--- src/rtl/i2c_pkg.sv ---
// ---------------------------------------------------------------------------
// i2c_pkg
// Shared definitions for the I2C register-access sequencer:
//   - i2c_cmd_e   : command encodings understood by the I2C master
//   - ERR_*       : response error codes
//   - seq_state_e : per-phase handshake state (IDLE/ISSUE/GAP/WAIT)
//   - seq_phase_e : position inside the START..STOP command list
//   - next_phase / phase_cmd / phase_is_byte : phase-list helpers
// ---------------------------------------------------------------------------
package i2c_pkg;

    typedef enum logic [2:0] {
        CMD_START   = 3'd0,
        CMD_RESTART = 3'd1,
        CMD_STOP    = 3'd2,
        CMD_RD      = 3'd3,
        CMD_WR      = 3'd4
    } i2c_cmd_e;

    localparam logic [1:0] ERR_OK      = 2'b00;
    localparam logic [1:0] ERR_NACK    = 2'b01;
    localparam logic [1:0] ERR_TIMEOUT = 2'b10;

    // RD command operand: bit0 asks the master to NACK the (only) byte read.
    localparam logic [7:0] RD_NACK_LAST = 8'h01;

    typedef enum logic [1:0] {
        ST_IDLE,
        ST_ISSUE,
        ST_GAP,
        ST_WAIT
    } seq_state_e;

    typedef enum logic [3:0] {
        PH_START,
        PH_DEV_W,
        PH_REG_HI,
        PH_REG_LO,
        PH_WDATA,
        PH_RESTART,
        PH_DEV_R,
        PH_RD,
        PH_STOP
    } seq_phase_e;

    // Successor of a phase in the error-free command list.
    function automatic seq_phase_e next_phase(seq_phase_e ph, logic is_rd, logic two_bytes);
        seq_phase_e nxt;
        nxt = PH_STOP;
        case (ph)
            PH_START:   nxt = PH_DEV_W;
            PH_DEV_W:   nxt = two_bytes ? PH_REG_HI : PH_REG_LO;
            PH_REG_HI:  nxt = PH_REG_LO;
            PH_REG_LO:  nxt = is_rd ? PH_RESTART : PH_WDATA;
            PH_WDATA:   nxt = PH_STOP;
            PH_RESTART: nxt = PH_DEV_R;
            PH_DEV_R:   nxt = PH_RD;
            PH_RD:      nxt = PH_STOP;
            default:    nxt = PH_STOP;
        endcase
        return nxt;
    endfunction

    function automatic i2c_cmd_e phase_cmd(seq_phase_e ph);
        i2c_cmd_e cmd;
        cmd = CMD_WR;
        case (ph)
            PH_START:   cmd = CMD_START;
            PH_RESTART: cmd = CMD_RESTART;
            PH_STOP:    cmd = CMD_STOP;
            PH_RD:      cmd = CMD_RD;
            default:    cmd = CMD_WR;
        endcase
        return cmd;
    endfunction

    // Byte phases finish on m_done_tick; bus-condition phases finish on m_ready.
    function automatic logic phase_is_byte(seq_phase_e ph);
        i2c_cmd_e cmd;
        cmd = phase_cmd(ph);
        return (cmd == CMD_WR) || (cmd == CMD_RD);
    endfunction

endpackage

--- src/rtl/i2c_reg_seq_if.sv ---
// ---------------------------------------------------------------------------
// i2c_reg_seq_if
// Bundles the register-request/response handshake and the I2C master command
// port of the sequencer.
//   req_*  : request from the register-bus bridge (req_valid/req_ready)
//   rsp_*  : one-cycle response back to the bridge
//   m_*    : command/status port of the I2C master
// Modports:
//   slave  : the sequencer's view (consumes requests, drives master commands)
//   master : the environment's view (bridge + I2C master side)
// ---------------------------------------------------------------------------
interface i2c_reg_seq_if;
    logic        req_valid;
    logic        req_ready;
    logic        req_rd;
    logic [6:0]  req_dev;
    logic [15:0] req_reg;
    logic [7:0]  req_wdata;

    logic        rsp_valid;
    logic [7:0]  rsp_rdata;
    logic [1:0]  rsp_err;

    logic [2:0]  m_cmd;
    logic [7:0]  m_din;
    logic        m_wr_i2c;
    logic        m_ready;
    logic        m_done_tick;
    logic        m_ack;
    logic [7:0]  m_dout;

    modport slave (
        input  req_valid, req_rd, req_dev, req_reg, req_wdata,
        input  m_ready, m_done_tick, m_ack, m_dout,
        output req_ready, rsp_valid, rsp_rdata, rsp_err,
        output m_cmd, m_din, m_wr_i2c
    );

    modport master (
        output req_valid, req_rd, req_dev, req_reg, req_wdata,
        output m_ready, m_done_tick, m_ack, m_dout,
        input  req_ready, rsp_valid, rsp_rdata, rsp_err,
        input  m_cmd, m_din, m_wr_i2c
    );
endinterface

--- src/rtl/i2c_seq_timer.sv ---
// ---------------------------------------------------------------------------
// i2c_seq_timer
// Per-command watchdog: counts enabled cycles since the last clear and flags
// when LIMIT cycles have elapsed. Saturates at LIMIT.
// Ports:
//   clk, reset_n : clock, asynchronous active-low reset
//   i_clear      : restart the count at zero (has priority)
//   i_enable     : count this cycle
//   o_expired    : count has reached LIMIT
// ---------------------------------------------------------------------------
module i2c_seq_timer #(
    parameter int unsigned LIMIT = 50000
) (
    input  logic clk,
    input  logic reset_n,
    input  logic i_clear,
    input  logic i_enable,
    output logic o_expired
);
    localparam int W = $clog2(LIMIT + 1);

    logic [W-1:0] r_count;

    always_ff @(posedge clk or negedge reset_n) begin
        if (!reset_n) begin
            r_count <= '0;
        end else if (i_clear) begin
            r_count <= '0;
        end else if (i_enable && !o_expired) begin
            r_count <= r_count + 1'b1;
        end
    end

    assign o_expired = (r_count == W'(LIMIT));
endmodule

--- src/rtl/i2c_reg_seq.sv ---
// ---------------------------------------------------------------------------
// i2c_reg_seq
// Register-access sequencer in front of an I2C master. Takes one single-byte
// register read/write request, walks the START/WR/(RESTART/WR/RD)/STOP command
// list on the master's command port and returns one response pulse.
// Parameters:
//   REG_ADDR_BYTES : 1 or 2 register-address bytes (MSB first)
//   TIMEOUT_CYCLES : per-command watchdog limit in clk cycles
// Build option:
//   I2C_SEQ_TIMEOUT_EN : when defined, a watchdog aborts a stuck phase with
//                        err=10; when undefined, phases may wait forever.
// Ports:
//   clk     : system clock
//   reset_n : asynchronous active-low reset (aborts silently, no response)
//   bus     : i2c_reg_seq_if.slave (request, response, master command port)
// ---------------------------------------------------------------------------
module i2c_reg_seq
    import i2c_pkg::*;
#(
    parameter int          REG_ADDR_BYTES = 1,
    parameter int unsigned TIMEOUT_CYCLES = 50000
) (
    input  logic           clk,
    input  logic           reset_n,
    i2c_reg_seq_if.slave   bus
);
    localparam logic TWO_BYTES = (REG_ADDR_BYTES == 2);

    seq_state_e  r_state;
    seq_phase_e  r_phase;
    logic        r_rd;
    logic [6:0]  r_dev;
    logic [15:0] r_reg;
    logic [7:0]  r_wdata;
    logic [1:0]  r_err;
    logic [7:0]  r_rdata;

    logic        r_req_ready;
    logic        r_rsp_valid;
    logic [7:0]  r_rsp_rdata;
    logic [1:0]  r_rsp_err;
    i2c_cmd_e    r_m_cmd;
    logic [7:0]  r_m_din;
    logic        r_m_wr_i2c;

    logic [7:0]  w_din;
    logic        w_phase_done;
    logic        w_timeout;

    // Operand byte for the current phase.
    always_comb begin
        w_din = 8'h00;
        case (r_phase)
            PH_DEV_W:  w_din = {r_dev, 1'b0};
            PH_REG_HI: w_din = r_reg[15:8];
            PH_REG_LO: w_din = r_reg[7:0];
            PH_WDATA:  w_din = r_wdata;
            PH_DEV_R:  w_din = {r_dev, 1'b1};
            PH_RD:     w_din = RD_NACK_LAST;
            default:   w_din = 8'h00;
        endcase
    end

    assign w_phase_done = phase_is_byte(r_phase) ? bus.m_done_tick : bus.m_ready;

`ifdef I2C_SEQ_TIMEOUT_EN
    logic w_tmr_clear;
    logic w_tmr_enable;

    assign w_tmr_clear  = (r_state == ST_ISSUE);
    assign w_tmr_enable = (r_state == ST_GAP) || (r_state == ST_WAIT);

    i2c_seq_timer #(
        .LIMIT (TIMEOUT_CYCLES)
    ) u_timer (
        .clk       (clk),
        .reset_n   (reset_n),
        .i_clear   (w_tmr_clear),
        .i_enable  (w_tmr_enable),
        .o_expired (w_timeout)
    );
`else
    assign w_timeout = 1'b0;
`endif

    always_ff @(posedge clk or negedge reset_n) begin
        if (!reset_n) begin
            r_state     <= ST_IDLE;
            r_phase     <= PH_START;
            r_rd        <= 1'b0;
            r_dev       <= '0;
            r_reg       <= '0;
            r_wdata     <= '0;
            r_err       <= ERR_OK;
            r_rdata     <= '0;
            r_req_ready <= 1'b1;
            r_rsp_valid <= 1'b0;
            r_rsp_rdata <= '0;
            r_rsp_err   <= ERR_OK;
            r_m_cmd     <= CMD_STOP;
            r_m_din     <= '0;
            r_m_wr_i2c  <= 1'b0;
        end else begin
            r_m_wr_i2c  <= 1'b0;
            r_rsp_valid <= 1'b0;

            case (r_state)
                ST_IDLE: begin
                    // req_ready comes back one cycle after the response pulse,
                    // so acceptance is qualified by the registered ready.
                    r_req_ready <= 1'b1;
                    if (bus.req_valid && r_req_ready) begin
                        r_rd        <= bus.req_rd;
                        r_dev       <= bus.req_dev;
                        r_reg       <= bus.req_reg;
                        r_wdata     <= bus.req_wdata;
                        r_err       <= ERR_OK;
                        r_rdata     <= '0;
                        r_phase     <= PH_START;
                        r_req_ready <= 1'b0;
                        r_state     <= ST_ISSUE;
                    end
                end

                ST_ISSUE: begin
                    if (bus.m_ready) begin
                        r_m_cmd    <= phase_cmd(r_phase);
                        r_m_din    <= w_din;
                        r_m_wr_i2c <= 1'b1;
                        r_state    <= ST_GAP;
                    end
                end

                // The master needs a cycle to drop m_ready after the strobe.
                ST_GAP: begin
                    r_state <= ST_WAIT;
                end

                ST_WAIT: begin
                    // Completion in the same cycle as expiry takes precedence.
                    if (w_phase_done) begin
                        if (r_phase == PH_STOP) begin
                            r_rsp_valid <= 1'b1;
                            r_rsp_err   <= r_err;
                            r_rsp_rdata <= (r_err == ERR_OK) ? r_rdata : 8'h00;
                            r_state     <= ST_IDLE;
                        end else if ((phase_cmd(r_phase) == CMD_WR) && bus.m_ack) begin
                            r_err   <= ERR_NACK;
                            r_phase <= PH_STOP;
                            r_state <= ST_ISSUE;
                        end else begin
                            if (r_phase == PH_RD) begin
                                r_rdata <= bus.m_dout;
                            end
                            r_phase <= next_phase(r_phase, r_rd, TWO_BYTES);
                            r_state <= ST_ISSUE;
                        end
                    end else if (w_timeout) begin
                        if (r_phase == PH_STOP) begin
                            // STOP itself hung: report right away, no retry.
                            r_rsp_valid <= 1'b1;
                            r_rsp_err   <= ERR_TIMEOUT;
                            r_rsp_rdata <= 8'h00;
                            r_state     <= ST_IDLE;
                        end else begin
                            r_err   <= ERR_TIMEOUT;
                            r_phase <= PH_STOP;
                            r_state <= ST_ISSUE;
                        end
                    end
                end

                default: begin
                    r_state <= ST_IDLE;
                end
            endcase
        end
    end

    assign bus.req_ready = r_req_ready;
    assign bus.rsp_valid = r_rsp_valid;
    assign bus.rsp_rdata = r_rsp_rdata;
    assign bus.rsp_err   = r_rsp_err;
    assign bus.m_cmd     = r_m_cmd;
    assign bus.m_din     = r_m_din;
    assign bus.m_wr_i2c  = r_m_wr_i2c;
endmodule

--- src/flat_wrapper.sv ---
// flat-port wrapper written by rule: the top's interface ports become plain ports
module i2c_reg_seq_flat import i2c_pkg::*;
#(
    parameter int          REG_ADDR_BYTES = 1,
    parameter int unsigned TIMEOUT_CYCLES = 50000
)
  (clk, reset_n, bus_req_valid, bus_req_rd, bus_req_dev, bus_req_reg, bus_req_wdata, bus_m_ready, bus_m_done_tick, bus_m_ack, bus_m_dout, bus_req_ready, bus_rsp_valid, bus_rsp_rdata, bus_rsp_err, bus_m_cmd, bus_m_din, bus_m_wr_i2c);
  i2c_reg_seq_if bus_i ();
  input  logic clk;
  input  logic reset_n;
  input wire logic [$bits(bus_i.req_valid)-1:0] bus_req_valid;
  input wire logic [$bits(bus_i.req_rd)-1:0] bus_req_rd;
  input wire logic [$bits(bus_i.req_dev)-1:0] bus_req_dev;
  input wire logic [$bits(bus_i.req_reg)-1:0] bus_req_reg;
  input wire logic [$bits(bus_i.req_wdata)-1:0] bus_req_wdata;
  input wire logic [$bits(bus_i.m_ready)-1:0] bus_m_ready;
  input wire logic [$bits(bus_i.m_done_tick)-1:0] bus_m_done_tick;
  input wire logic [$bits(bus_i.m_ack)-1:0] bus_m_ack;
  input wire logic [$bits(bus_i.m_dout)-1:0] bus_m_dout;
  output wire logic [$bits(bus_i.req_ready)-1:0] bus_req_ready;
  output wire logic [$bits(bus_i.rsp_valid)-1:0] bus_rsp_valid;
  output wire logic [$bits(bus_i.rsp_rdata)-1:0] bus_rsp_rdata;
  output wire logic [$bits(bus_i.rsp_err)-1:0] bus_rsp_err;
  output wire logic [$bits(bus_i.m_cmd)-1:0] bus_m_cmd;
  output wire logic [$bits(bus_i.m_din)-1:0] bus_m_din;
  output wire logic [$bits(bus_i.m_wr_i2c)-1:0] bus_m_wr_i2c;
  assign bus_i.req_valid = bus_req_valid;
  assign bus_i.req_rd = bus_req_rd;
  assign bus_i.req_dev = bus_req_dev;
  assign bus_i.req_reg = bus_req_reg;
  assign bus_i.req_wdata = bus_req_wdata;
  assign bus_i.m_ready = bus_m_ready;
  assign bus_i.m_done_tick = bus_m_done_tick;
  assign bus_i.m_ack = bus_m_ack;
  assign bus_i.m_dout = bus_m_dout;
  assign bus_req_ready = bus_i.req_ready;
  assign bus_rsp_valid = bus_i.rsp_valid;
  assign bus_rsp_rdata = bus_i.rsp_rdata;
  assign bus_rsp_err = bus_i.rsp_err;
  assign bus_m_cmd = bus_i.m_cmd;
  assign bus_m_din = bus_i.m_din;
  assign bus_m_wr_i2c = bus_i.m_wr_i2c;
  i2c_reg_seq #(.REG_ADDR_BYTES(REG_ADDR_BYTES), .TIMEOUT_CYCLES(TIMEOUT_CYCLES)) u_core (.clk(clk), .reset_n(reset_n), .bus(bus_i));
endmodule
--- config.mk ---
export PLATFORM = ihp-sg13g2
export DESIGN_NAME = i2c_reg_seq_flat
export DESIGN_NICKNAME = d
export VERILOG_FILES = /design/src/rtl/i2c_pkg.sv /design/src/rtl/i2c_reg_seq_if.sv /design/src/rtl/i2c_seq_timer.sv /design/src/rtl/i2c_reg_seq.sv /design/src/flat_wrapper.sv
export SDC_FILE = /design/constraint.sdc
export NUM_CORES = 1
export LEC_CHECK = 0
export BUFFER_PORTS_ARGS = -buffer_cell sg13g2_buf_2
export CORE_MARGIN = 20
export CORE_UTILIZATION = 30
export DETAILED_ROUTE_END_ITERATION = 16
export PLACE_DENSITY_LB_ADDON = 0.08
export SYNTH_ARGS = -nofsm -noshare
export SYNTH_HDL_FRONTEND = slang
export SYNTH_HIERARCHICAL = 1
export SYNTH_SLANG_ARGS = --single-unit
--- constraint.sdc ---
create_clock -name clk -period 1.3 [get_ports clk]
set_input_delay 0.065 -clock clk [delete_from_list [all_inputs] [get_ports clk]]
set_output_delay 0.065 -clock clk [all_outputs]
set_load 0.005 [all_outputs]
Word level (Yosys, flattened, before mapping)
Index checks and enable logic that the tools add are counted.

Word-level logic and storage cells: 92. Register bits: 72. Input port bits: 46. Output and inout port bits: 24.

Eq/ne operators: 21. Mux-type cells: 41. Reduce and logical (&&, ||, !) cells: 15.

Operators by type and width (count): two-way mux 8 bit (8); case mux 8 bit (6 select lines) (1); case mux 4 bit (5 select lines) (1); two-way mux 2 bit (9); equality test 4 x 3 -> 1 bit, second input constant (4); two-way mux 4 bit (4); case mux 8 bit (2 select lines) (1); case mux 3 bit (4 select lines) (1); two-way mux 1 bit (9); two-way mux 3 bit (3); case mux 3 bit (3 select lines) (1); equality test 4 x 2 -> 1 bit, second input constant (2); != test 2 x 1 -> 1 bit, second input constant (4); case mux 2 bit (4 select lines) (1); case mux 4 bit (2 select lines) (1); equality test 3 bit, second input constant (2); != test 2 bit, second input constant (3); AND reduction 3 bit (2); AND reduction 6 bit (1); AND reduction 5 bit (1); equality test 2 bit, second input constant (2); equality test 4 x 1 -> 1 bit, second input constant (1); equality test 4 bit, second input constant (1); logical NOT 2 bit (2); other kinds (10) (12).

Logic depth before layout (Yosys ltp)
Depth after elaboration: 13. Depth in mapped cells: 7. Depth with buffers taken out: 5.

Worst setup path before layout
OpenSTA, ideal clock, no wires.

Kind: register to register. Start: register u_core.r_phase[0]. End: register u_core.r_rdata[0]. Arrival time: 1058 ps. Period minus slack after synthesis: 1180 ps. Required time: 1178 ps. Setup slack: 120 ps. Stages on the path, launching flop included: 8. Buffers on the path: 2. Cells stage by stage: dfrbpq_1 > buf_8 > nor2b_2 > nand4_1 > a21o_2 > a22oi_1 > buf_8 > mux2_1.

Longest elaborated chain between the ends: 9.

RTL lines: from (decl) (line i2c_reg_seq.sv:30) `seq_phase_e r_phase;`; from (signal assigned) (line i2c_reg_seq.sv:155) `r_phase <= next_phase(r_phase, r_rd, TWO_BYTES);`; equality test 4 x 3 -> 1 bit (tied with other cells) (line i2c_pkg.sv:67, i2c_reg_seq.sv:152); case mux 3 bit (3 select lines) (line i2c_pkg.sv:67) `case (ph)`; two-way mux 3 bit (line i2c_reg_seq.sv:142) `if (r_phase == PH_STOP) begin`; two-way mux 3 bit (line i2c_reg_seq.sv:141) `if (w_phase_done) begin`; two-way mux 3 bit (line i2c_reg_seq.sv:107) `case (r_state)`; equality test 3 bit (line i2c_reg_seq.sv:147) `end else if ((phase_cmd(r_phase) == CMD_WR) && bus.m_ack) begin`; logical AND 1 bit (line i2c_reg_seq.sv:147); != test 2 bit (no source line); AND reduction 6 bit (no source line) (*); to (signal assigned) (line i2c_reg_seq.sv:153) `r_rdata <= bus.m_dout;`; to (decl) (line i2c_reg_seq.sv:36) `logic [7:0] r_rdata;`.

Every way passes the cells marked *; elsewhere a longest branch is shown, timed or not. The select of a mux whose other input is x is not followed. A chain may end at the register's enable or synchronous reset.

Final worst setup path
Start: register u_core.r_phase[0]. End: register u_core.r_rdata[3].

Same word-level chain as after synthesis.

==> summary.txt <==
Placement
  • Dpl ws: 0.0522 ns
  • Post-DP HPWL: between 9 and 10 mm
  • RePlAce Congestion: between 0.5 and 0.6
  • Port Buffers: 68
  • Area post-placement: ~0.0068 sq mm

Hold path
  • Worst Hold Endpoint: u_core/r_state[1]
  • Hold Startpoint: bus_m_ready
  • Tightest Hold Check Type: in2reg
  • Hold depth: 3

Yosys
  • Multiplexer share of the synthesized area: between 10% and 20%
  • Largest family of logic cells by synthesized area: multiplexers
  • Post-synthesis xor/xnor area fraction: 0.242%
  • Register bit total from synthesis: 70
  • Unique cell type count in the Yosys netlist: 33
  • Mean post-synth cell area: 20.4 sq um
  • Main synth FF type: dfrbpq_1
  • Cells after Synth: 294
  • Synth Cell Area: 0.00600 sq mm
  • Compound-cell area share of the yosys netlist: between 8 and 9%
  • Ys Warns: 4
  • Syn Nets: 340
  • Simple-Gate Fraction of Synth Area: 14.4%
  • Register area share after synthesis: 57.2%

Global routing
  • Initial antenna violation count: 0
  • Number of global-route vias before repair: 2936
  • Largest net degree at the start of global routing: 17
  • Global route overflow: 0
  • First-pass GRT wire length: 20.1 mm
  • GRT Total Usage: 5.47%

STA
  • Minimum clock period: 1.24 ns
  • Setup_tns: 0 ns
  • Final hold vios: 0
  • Final Max Tran Viols: 0
  • Fmax: ~800 MHz
  • Hold_ws: 0.0266 ns
  • RSZ-0062 raised after global routing: false
  • Final setup fails: 0
  • Setup ws final: 0.0583 ns
  • Final Skew: 0.00397 ns
  • Max_slew headroom: 91.0%
  • Final worst-path cycle share: 95.5%
  • Pins over their fanout limit: 1
  • Worst-margin pin slew: 0.225 ns

Layout
  • Post-route cell area: 0.00818 sq mm
  • Register Area: around 0.0034 sq mm
  • # fillers: between 1000 and 1500
  • # nets final: 487
  • Area Overhead vs Synth: 36.3%
  • Antenna cells: 0
  • Number of flip-flops in the largest register: 16
  • Share of layout cells above drive strength 1: between 20% and 30%
  • Util after Layout: a little over two fifths
  • Area of the multi-input gates: between 0.002 and 0.0025 sq mm

Die
  • Die Span Y: between 150 and 200 microns
  • Chip Width: approximately 180 microns
  • Initial core utilization: between 30 and 40%
  • Core Area: 0.0192 sq mm
  • Io pins: 70
  • Die area: 0.0329 sq mm
  • FP Rows: 36
  • # Taps: 0

Routing
  • Via count: 2596
  • Number of detailed-route iterations in the first pass: 4
  • Routed Wire Length: around 13 mm
  • DRC viols: 0
  • DRT antenna net count: 0
  • Metal2 WL: 6.49 mm
  • Routed wl Metal3: 6.25 mm
  • Drt wl/cell: about 29 microns
  • Metal4 Wirelength: between 100 and 150 microns
  • Via-per-instance ratio: 5.78
  • Highest Signal Layer: Metal4
  • Drt first-iter violations: 85

Setup path
  • Critical-path maximum fanout: 8
  • Critical Path AT: 1.41 ns
  • Startpoint types: register
  • Reg-to-reg slack, setup: slightly below 0.06 ns
  • CP Capture Type: register
  • Worst EP required: 1.47 ns
  • Worst r2r src: u_core/r_phase[0]
  • Crit Path Category: reg2reg
  • Worst r2r dst: u_core/r_rdata[3]
  • R2r worst-path depth: 6

Run
  • Max Cap Viol: 0

Clock network
  • Clk Latency, worst-skew pair: approximately 0.29 ns
  • CTS Root Buffer Type: buf_8
  • Setup bufs post-CTS: 0
  • Maximum clock insertion buffer count: 2
  • Sink Count: 70
  • H-tree depth: 4
  • CTS tree: done
  • Clock Pin Slew Worst Setup and Hold Paths: 0.03 ns
  • CTS buffer count: 17

Pwr
  • Peak supply drop: just under 0.03 V
  • PwrDens: around 1100 mW/mm^2
  • Leakage power: roughly 0.75 uW

Status
  • Outcome: finished with violations
  • Failing checks: max-fanout violations
## synth_stat cells (4+ instances only)
cell type / instances / area [sq um]
a21oi_1: 12 / 109
a22oi_1: 6 / 65.1
nor2_1: 4 / 29.0
inv_1: 11 / 59.9
a221oi_1: 7 / 102
dfrbpq_1: 70 / 3430
buf_4: 4 / 58.1
o21ai_1: 19 / 172
and2_1: 13 / 118
mux2_1: 49 / 889
nor2b_1: 12 / 109
nand3_1: 20 / 181
nand2b_1: 6 / 54.4
buf_1: 9 / 65.3
a21o_1: 4 / 50.8
nand2_1: 22 / 160
## how the worst max path moves through the flow
stage / startpoint / slack (ns) / cells past startpoint / end
final: u_core/r_phase[0] / 0.06 / 6 / u_core/r_rdata[3]
after global routing: u_core/r_phase[0] / 0.006 / 6 / u_core/r_rdata[6]
after CTS: u_core/r_phase[0] / 0.04 / 6 / u_core/bus.rsp_rdata[7]
after detailed placement: u_core/r_phase[0] / 0.05 / 6 / u_core/bus.rsp_rdata[0]
after global placement: u_core/r_phase[1] / 0.04 / 6 / u_core/bus.rsp_rdata[3]
after floorplan: u_core/r_phase[0] / 0.12 / 7 / u_core/r_rdata[0]
## report_power, final
part / switching [uW] / internal (uW)
sequential: 354 / 4220
combinational: 880 / 1140
clock: 767 / 1860
## per-stage QoR
stage          total power, uW  std cells
3_5_place_dp              6600        390
4_1_cts                   9330        449
5_1_grt                   9700        449
2_1_floorplan             5820        294
6_report                  9220        449
3_3_place_gp              6620        390
## logic make-up (layout without fill, tap and decap cells)
kind of cell | Yosys count | in the layout
xor+xnor | 1 | 1
buf+inv | 28 | 183
flops | 70 | 70
mux | 49 | 49
simple gates | 95 | 95
other cells | 1 | 1
compound gates | 50 | 50
## cells in the final DEF (no fill, tap or decap), types with 7 or more instances in the layout
cell / synthesis / final
nor2b_1: 12 / 12
dfrbpq_1: 70 / 69
nand3_1: 20 / 20
a221oi_1: 7 / 7
o21ai_1: 19 / 19
buf_2: 1 / 79
nand2_1: 22 / 21
and2_1: 13 / 13
buf_16: 0 / 16
mux2_1: 49 / 49
buf_1: 9 / 29
inv_1: 11 / 21
a21oi_1: 12 / 11
dlygate4sd3_1: 0 / 32
## what timing repair did
action	CTS	global route
endpoints found under the setup margin	0	16
hold buffers	32	0
hold endpoints to repair	32	0
resized for setup	0	3
## routing by layer
metal,GRT usage (%),vias to the layer above
Metal5,0,-
Metal4,0,0
Metal3,9.46,25
Metal2,12.8,1171
Metal1,-,1400
## critical path, cell delays in order, from the launching register on
cell and delay, ns:
dfrbpq_1 0.19, nor2b_2 0.13, nand4_1 0.18, a21o_2 0.21, a22oi_1 0.12, buf_8 0.12, mux2_1 0.16
## cell type report
class	count	area share, %
flip-flops and latches	70	42.0
multi-input cells	195	28.2
repair buffers	145	19.2
clock buffers	17	9.17
inverters	11	0.732
clock inverters	10	0.666
tie cells	1	0.0888
Power figures use the tool's default switching activity.
